`config.mk`:
```
export PLATFORM = ihp-sg13g2
export DESIGN_NAME = i2s_clock_controller_flat
export DESIGN_NICKNAME = d
export VERILOG_FILES = /design/src/rtl/i2s_clock_controller_if.sv /design/src/rtl/i2s_clock_controller.sv /design/src/flat_wrapper.sv
export SDC_FILE = /design/constraint.sdc
export NUM_CORES = 1
export LEC_CHECK = 0
export BUFFER_PORTS_ARGS = -buffer_cell sg13g2_buf_2
export CAP_MARGIN = 30
export CORE_MARGIN = 25
export CORE_UTILIZATION = 35
export CTS_CLUSTER_DIAMETER = 40
export CTS_CLUSTER_SIZE = 8
export DETAILED_ROUTE_END_ITERATION = 16
export PLACE_DENSITY = 0.58
export SYNTH_ARGS = -nofsm -noshare
export SYNTH_HDL_FRONTEND = slang
export SYNTH_SLANG_ARGS = --single-unit
```
`constraint.sdc`:
```
create_clock -name clk_i -period 3.3 [get_ports clk_i]
set_input_delay 0 -clock clk_i [delete_from_list [all_inputs] [get_ports clk_i]]
set_output_delay 0 -clock clk_i [all_outputs]
set_load 0.05 [all_outputs]
```
`src/rtl/i2s_clock_controller_if.sv`:
```
// i2s_clock_controller_if: run request and I2S clock/status outputs of the controller
interface i2s_clock_controller_if;
  logic       enable_i;
  logic       bclk_o;
  logic       lrclk_o;
  logic       frame_start_o;
  logic       rx_en_o;
  logic       busy_o;
  logic [1:0] state_o;
  modport master(input enable_i, output bclk_o, lrclk_o, frame_start_o, rx_en_o, busy_o, state_o);
  modport slave(output enable_i, input bclk_o, lrclk_o, frame_start_o, rx_en_o, busy_o, state_o);
endinterface

```
`src/rtl/i2s_clock_controller.sv`:
```
// i2s_clock_controller: generates I2S bclk/lrclk with ADC settle, run and frame-aligned stop
module i2s_clock_controller #(
  parameter int BCLK_DIV      = 8,
  parameter int SLOT_WIDTH    = 32,
  parameter int SETTLE_FRAMES = 4
) (
  input logic                    clk_i,
  input logic                    rst_n_i,
  i2s_clock_controller_if.master bus
);
  localparam int BW = $clog2(2 * SLOT_WIDTH);
  localparam int FW = SETTLE_FRAMES > 0 ? $clog2(SETTLE_FRAMES + 1) : 1;
  localparam logic [7:0]    DIV_LAST = 8'(BCLK_DIV - 1);
  localparam logic [BW-1:0] BIT_LAST = BW'(2 * SLOT_WIDTH - 1);
  localparam logic [BW-1:0] SLOT     = BW'(SLOT_WIDTH);
  localparam logic [FW-1:0] SF_MAX   = FW'(SETTLE_FRAMES);
  localparam logic [FW-1:0] SF_LAST  = FW'(SETTLE_FRAMES - 1);

  typedef enum logic [1:0] {IDLE, SETTLE, RUN, STOP} state_t;

  state_t        state, next;
  logic [1:0]    rst_sync;
  logic          rst_n;
  logic [7:0]    div_cnt;
  logic [BW-1:0] bit_cnt, bit_nxt;
  logic [FW-1:0] frame_cnt;
  logic          bclk, lrclk, frame_start, rx_en, busy;
  logic          dwrap, fall, fwrap, clr;

  assign rst_n   = rst_sync[1];
  assign dwrap   = div_cnt == DIV_LAST;
  assign fall    = dwrap && bclk;
  assign fwrap   = fall && bit_cnt == BIT_LAST;
  assign bit_nxt = fwrap ? '0 : bit_cnt + BW'(1);
  assign clr     = state == IDLE || next == IDLE;

  assign bus.bclk_o        = bclk;
  assign bus.lrclk_o       = lrclk;
  assign bus.frame_start_o = frame_start;
  assign bus.rx_en_o       = rx_en;
  assign bus.busy_o        = busy;
  assign bus.state_o       = state;

  // reset asserts immediately, releases two clk_i edges later
  always_ff @(posedge clk_i or negedge rst_n_i)
    if (!rst_n_i) rst_sync <= '0;
    else rst_sync <= {rst_sync[0], 1'b1};

  // state register
  always_ff @(posedge clk_i or negedge rst_n)
    if (!rst_n) state <= IDLE;
    else state <= next;

  // next state: settle counts frames, stop waits for the frame wrap
  always_comb begin
    next = state;
    unique case (state)
      IDLE:   next = bus.enable_i ? (SETTLE_FRAMES == 0 ? RUN : SETTLE) : IDLE;
      SETTLE: next = !bus.enable_i ? IDLE : (fwrap && frame_cnt == SF_LAST) ? RUN : SETTLE;
      RUN:    next = bus.enable_i ? RUN : STOP;
      STOP:   next = fwrap ? IDLE : STOP;
    endcase
  end

  // clock divider, bit/frame counters and registered outputs; IDLE holds everything at zero
  always_ff @(posedge clk_i or negedge rst_n)
    if (!rst_n) begin
      div_cnt     <= '0;
      bit_cnt     <= '0;
      frame_cnt   <= '0;
      bclk        <= 1'b0;
      lrclk       <= 1'b0;
      frame_start <= 1'b0;
      rx_en       <= 1'b0;
      busy        <= 1'b0;
    end else begin
      busy        <= next != IDLE;
      frame_start <= fwrap && !clr;
      rx_en       <= (state == RUN || state == STOP) ? next != IDLE : state == IDLE && next == RUN;
      if (clr) begin
        div_cnt   <= '0;
        bit_cnt   <= '0;
        frame_cnt <= '0;
        bclk      <= 1'b0;
        lrclk     <= 1'b0;
      end else begin
        div_cnt <= dwrap ? '0 : div_cnt + 8'd1;
        bclk    <= bclk ^ dwrap;
        if (fall) begin
          bit_cnt <= bit_nxt;
          lrclk   <= bit_nxt >= SLOT;
        end
        if (state == SETTLE && fwrap && frame_cnt != SF_MAX) frame_cnt <= frame_cnt + FW'(1);
      end
    end
endmodule

```
`src/flat_wrapper.sv`:
```
// flat-port wrapper written by rule: the top's interface ports become plain ports
module i2s_clock_controller_flat 
#(
  parameter int BCLK_DIV      = 8,
  parameter int SLOT_WIDTH    = 32,
  parameter int SETTLE_FRAMES = 4
)
  (clk_i, rst_n_i, bus_enable_i, bus_bclk_o, bus_lrclk_o, bus_frame_start_o, bus_rx_en_o, bus_busy_o, bus_state_o);
  i2s_clock_controller_if bus_i ();
  input logic clk_i;
  input logic rst_n_i;
  input wire logic [$bits(bus_i.enable_i)-1:0] bus_enable_i;
  output wire logic [$bits(bus_i.bclk_o)-1:0] bus_bclk_o;
  output wire logic [$bits(bus_i.lrclk_o)-1:0] bus_lrclk_o;
  output wire logic [$bits(bus_i.frame_start_o)-1:0] bus_frame_start_o;
  output wire logic [$bits(bus_i.rx_en_o)-1:0] bus_rx_en_o;
  output wire logic [$bits(bus_i.busy_o)-1:0] bus_busy_o;
  output wire logic [$bits(bus_i.state_o)-1:0] bus_state_o;
  assign bus_i.enable_i = bus_enable_i;
  assign bus_bclk_o = bus_i.bclk_o;
  assign bus_lrclk_o = bus_i.lrclk_o;
  assign bus_frame_start_o = bus_i.frame_start_o;
  assign bus_rx_en_o = bus_i.rx_en_o;
  assign bus_busy_o = bus_i.busy_o;
  assign bus_state_o = bus_i.state_o;
  i2s_clock_controller #(.BCLK_DIV(BCLK_DIV), .SLOT_WIDTH(SLOT_WIDTH), .SETTLE_FRAMES(SETTLE_FRAMES)) u_core (.clk_i(clk_i), .rst_n_i(rst_n_i), .bus(bus_i));
endmodule
```
==> results.cfg, run 1 <==
[power_and_ir_drop]
ir_worst_vdd_mv = 0.882
p_clk_share_pct = 23.5
p_sw_uw = 69.7
power_frac_seq_pct = 75.3
switching_share_pct = 13.2
power.density_nw_per_um2 = 216
power.internal_uw = 458
power_frac_comb_pct = 1.2
p_leak_nw = 231

[setup_path]
crit_path_max_fanout = 8
arrival_ps = 1480
crit_path_start_kind = flip-flop
r2r-start = u_core.div_cnt[0]
endpoint_kind = flip-flop
critPathKind = flip-flop to flip-flop
r2r_setup_slack_ps = 1900
crit_required_ps = 3380
cp-startpoint = u_core.div_cnt[0]

[global_route]
grt_pass1_wl_mm = 5.59
grt_pass1_vias = 977
busiest_layer = Metal2
metal3_usage_pct = 4.59
track_usage_pct = 2.80
antenna_found_initial = 0
grt_max_degree = 9
use_metal4_pct = 0
overflow = 0
use_metal2_pct = 6.85

[logic_synthesis]
synthCells = 129
seq_area_frac_synth_pct = 54.5
synth.area.top_cells = dfrbpq_1 54%, nor2_1 6.5%, o21ai_1 4.4%, xnor2_1 3.2%, xor2_1 3.2%
yosys_warnings = 1
syn-cell-area_sq_um = 2250
avgSynthCellArea_sq_um = 17.4
yosysTopAreaCell = dfrbpq_1
synth_nets = 132
synth.distinct_cells = 25
ys_ff_latch = 25
netlist.area_leader.share_pct = 54.5
synthFlopType = dfrbpq_1

[place]
portBuffers = 9
dp.cells = 139
dpl.hpwl_mm = 2.43
place.gp.congestion = 0.463

[floorplanning]
start_util_pct = 37.3
die_h_microns = 130
fp.dieW_microns = 130
rows = 20
die_area_sq_um = 16900
core_sq_um = 6020
ios = 10
n_tap_cell = 0

[timing]
finalCritPeriodShare_pct = 42.4
rsz0062_at_grt = no
setup_viol = 0
layout_min_cycle_time_ps = 1400
relSlewSlack_pct = 86.0
clock_skew_ps = 2.59
tightest_slew_ps = 352
drv_fanout = 0
max_freq_ghz = 0.715
drv_slew = 0
hold_viol = 0
fin_tns_setup_ps = 0

[cts]
clock-root-buffer = buf_4
numCtsBuffers = 5
cts_buffer_depth = 2
cts_resized = 0
cts_tree = done
h-tree-depth = 2
cts_sinks = 25
clk_pin_slew_ps = 50
insertion_delay_ps = 190

[drt]
routed_wl_mm = 3.23
vias = 932
via_per_inst = 6.26
first_pass_iters = 4
drc = 0
post_drt_wl_per_cell_microns = 21.7
ant_nets = 0
drt-initial-drc-count = 50

[finish]
instances_no_fill = 149
drive_above_1_share_pct = 10.1
n_antenna_cell = 0
layout.nets = 151
syn_to_final_growth_pct = 8.72

[status]
status = finished, final reports clean

[hold_path]
hold_path_class = flip-flop to flip-flop
hp-start = u_core.rst_sync[0]

[run]
max_cap_violations = 0
[what timing repair did]
action,CTS,global route
setup buffers,0,0
hold buffers,2,0
endpoints found under the hold margin,3,0
[synthesized netlist by cell type (all sizes together), types with 2 or more instances]
library cell,n
dfrbpq,25
nand4,6
nand2,7
xor2,5
or4,4
o21ai,11
buf,4
inv,7
nor4,4
and3,3
nor2b,3
nor2,20
a221oi,2
xnor2,5
or2,3
nand3,5
nor3,2
nand3b,2
a21oi,7
[path summary, 6_finish.rpt]
| path | cells past startpoint | end |
|---|---|---|
| worst max-delay path | 5 | u_core.div_cnt[1] |
| min in group asynchronous | 2 | u_core.rst_sync[0] |
| worst max register to register | 5 | u_core.div_cnt[1] |
| worst min-delay path | 0 | u_core.rst_sync[1] |
| max in group asynchronous | 2 | u_core.div_cnt[6] |
| worst min register to register | 0 | u_core.rst_sync[1] |
[layout make-up]
| class | instances | area, sq um |
|---|---|---|
| Clock buffer | 5 | 72.6 |
| Clock inverter | 3 | 16.3 |
| Fill cell | 377 | 3580 |
| Inverter | 7 | 38.1 |
| Multi-Input combinational cell | 92 | 934 |
| Sequential cell | 25 | 1220 |
| Tie cell | 1 | 7.26 |
| Timing Repair Buffer | 16 | 151 |
[registers in the layout, summed over array words and instances (netlist names)]
signal / count
u_core.bus.busy_o: 1
u_core.frame_cnt: 3
u_core.bus.state_o: 2
u_core.bus.bclk_o: 1
u_core.bus.frame_start_o: 1
u_core.bus.rx_en_o: 1
u_core.rst_sync: 2
u_core.bit_cnt: 6
u_core.div_cnt: 8
[power groups by stage]
stage | clock network, mW | registers [mW] | logic, mW
final | 0.124 | 0.398 | 0.00654
after global routing | 0.141 | 0.397 | 0.00728
after CTS | 0.129 | 0.397 | 0.00668
after detailed placement | 0 | 0.403 | 0.00519
after global placement | 0 | 0.403 | 0.00511
after floorplan | 0 | 0.405 | 0.000266
[metal layers]
metal | routed length, microns | vias to the layer above
Metal2 | 1760 | 418
Metal5 | 0 | -
Metal3 | 1450 | 8
Metal1 | - | 506
Metal4 | 26 | 0
[cells in the final DEF (no fill, tap or decap), drive strengths merged]
cell type and n:
dlygate4sd3 2, nand4 6, and2 1, a221oi 2, o21ai 11, nor4 4, nor3 2, or2 3
a21oi 7, nor2b 3, nand2 7, or4 4, xor2 5, mux2 1, nand3b 2, dfrbpq 25
buf 19, and3 3, nand3 5, inv 10, xnor2 5, tiehi 1, and4 1, nor2 20
[worst max-delay path, cell delays in order, from the launching register on]
cell	delay, ps
dfrbpq_1	230
nand3_1	290
or4_1	290
o21ai_1	210
buf_1	210
nor2_1	70
[cell families after synthesis]
| kind of cell | Yosys count | synth area share (%) |
|---|---|---|
| AOI/OAI and AO/OA | 20 | 8.56 |
| xor gates and xnor gates | 10 | 6.46 |
| buffers and inverters | 11 | 3.63 |
| DFF | 25 | 54.5 |
| muxes | 1 | 0.807 |
| other | 1 | 0.323 |
| and+or+nand+nor | 61 | 25.7 |
[through the flow]
| step | power (mW) | hold slack [ps] | util (%) | instance area [sq um] | setup slack [ps] |
|---|---|---|---|---|---|
| 2_1_floorplan | 0.405 | 82.7 | - | 2250 | 2120 |
| 3_3_place_gp | 0.408 | 171 | 38.6 | 2320 | 1950 |
| 3_5_place_dp | 0.408 | 172 | 38.6 | 2320 | 1890 |
| 4_1_cts | 0.533 | 201 | 40.6 | 2440 | 1890 |
| 5_1_grt | 0.545 | 212 | 40.6 | 2440 | 1740 |
| 6_report | 0.528 | 201 | 40.6 | 2440 | 1900 |
(Power assumes the default switching activity.)
==> run 2, diff against run 1 <==
- clock period: 3.3 -> 1.3 ns (I/O delays scaled with it)
==> results.cfg, run 2 (same netlist as run 1, synthesis figures left out) <==
[setup_path]
crit_path_max_fanout = 5
crit_path_start_kind = flip-flop
critPathKind = flip-flop to flip-flop
crit_required_ps = 1390
endpoint_kind = flip-flop
arrival_ps = 1290
reg2reg_depth = 4

[cts]
clk_pin_slew_ps = 50
cts_setup_buffers = 0
cts_tree = done
clock-root-buffer = buf_4
numCtsBuffers = 5
h-tree-depth = 2
cts_buffer_depth = 2
insertion_delay_ps = 200
cts_sinks = 25

[drt]
post_drt_wl_per_cell_microns = 22.3
metal3_length_mm = 1.51
routed_wl_mm = 3.48
drt-initial-drc-count = 58
top_layer = Metal4
drc = 0
vias = 976
wl_metal4_microns = 73
first_pass_iters = 4
ant_nets = 0
wl_metal2_mm = 1.89
via_per_inst = 6.26

[power_and_ir_drop]
power.internal_mw = 1.16
p_clk_share_pct = 23.8
p_leak_nw = 228
power.density_nw_per_um2 = 536
ir_worst_vdd_mv = 4.82
power_frac_comb_pct = 1.2
p_sw_uw = 183
switching_share_pct = 13.6
power_frac_seq_pct = 75.0

[timing]
drv_slew = 0
drv_fanout = 0
hold_viol = 0
tightest_slew_ps = 309
fin_ws_ps = 94.8
layout_min_cycle_time_ps = 1210
fin_tns_setup_ps = 0
finalCritPeriodShare_pct = 92.7
max_freq_ghz = 0.830
relSlewSlack_pct = 87.7
setup_viol = 0
clock_skew_ps = 3.29
timing.hold.ws_ps = 197

[floorplanning]
ios = 10
die_h_microns = 130
rows = 20
n_tap_cell = 0
die_area_sq_um = 16900
start_util_pct = 37.3
core_sq_um = 6020
fp.dieW_microns = 130

[finish]
instances_no_fill = 156
syn_to_final_growth_pct = 11.6
largest_register_ffs = 8
drive_above_1_share_pct = 11.5
largest_registers = u_core.div_cnt x8, u_core.bit_cnt x6, u_core.frame_cnt x3
final_cell_mix = 25 x dfrbpq_1, 20 x nor2_1, 11 x o21ai_1, 11 x buf_2
top_register = u_core.div_cnt
layout.nets = 158
n_antenna_cell = 0
finalCoreUtilization_pct = 41.7
layout.cells.most_common = dfrbpq_1

[hold_path]
hold_depth = 0
hold_path_class = flip-flop to flip-flop

[global_route]
antenna_found_initial = 0
overflow = 0
track_usage_pct = 2.98
grt_pass1_vias = 987
grt_pass1_wl_mm = 5.73
grt_max_degree = 9

[place]
pre_cts_ws_ps = 73.0
dp.cells = 146
place.gp.congestion = 0.463
dpl.hpwl_mm = 2.64
portBuffers = 9

[status]
status = finished, final reports clean

[run]
max_cap_violations = 0
==> run 2: cell count changes in the layout (fill, tap and decap cells not counted), sizes merged <==
cell  change
buf       +7
==> run 2: layer usage <==
metal   global-route usage, %  vias to the layer above
Metal1                      -                      520
Metal2                   7.80                      443
Metal3                   4.48                       13
Metal4                      0                        0
Metal5                      0                        -
==> run 2: power groups by stage <==
stage	registers, mW	logic [mW]	clock network [mW]
4_1_cts	1.01	0.0164	0.329
2_1_floorplan	1.03	0.000656	0
3_5_place_dp	1.02	0.0127	0
3_3_place_gp	1.02	0.0122	0
5_1_grt	1.01	0.0178	0.359
6_report	1.01	0.0161	0.320
==> run 2: final timing paths <==
path / from / endpoint / slack [ps]
max: u_core.bit_cnt[4] / u_core.frame_cnt[0] / 90
min: u_core.rst_sync[0] / u_core.rst_sync[1] / 200
max reg2reg: u_core.bit_cnt[4] / u_core.frame_cnt[0] / 90
min reg2reg: u_core.rst_sync[0] / u_core.rst_sync[1] / 200
max in group asynchronous: u_core.rst_sync[1] / u_core.bit_cnt[2] / 600
min in group asynchronous: rst_n_i / u_core.rst_sync[0] / 330
==> run 2: metrics by stage <==
| stage | power [mW] | area, sq um |
|---|---|---|
| after floorplan | 1.03 | 2250 |
| final | 1.35 | 2510 |
| after CTS | 1.35 | 2500 |
| after global routing | 1.38 | 2510 |
| after detailed placement | 1.04 | 2380 |
| after global placement | 1.04 | 2380 |
==> run 2: worst max-delay path: stages (launching register included) <==
cell	delay (ps)
dfrbpq_1	240
nand4_1	220
or4_1	240
nor2_1	190
mux2_1	200
==> run 2: area by class of cell <==
type,instances,area (sq um)
fillers,378,3510
flip-flops and latches,25,1220
multi-input cells,92,945
repair buffers,23,205
clock buffers,5,72.6
inverters,7,38.1
clock inverters,3,16.3
tie cells,1,7.26
==> run 2: timing repair <==
action / in CTS / in global routing
resized for setup: 0 / 2
endpoints found under the setup margin: 0 / 5
hold endpoints to repair: 3 / 0
hold buffers: 2 / 0
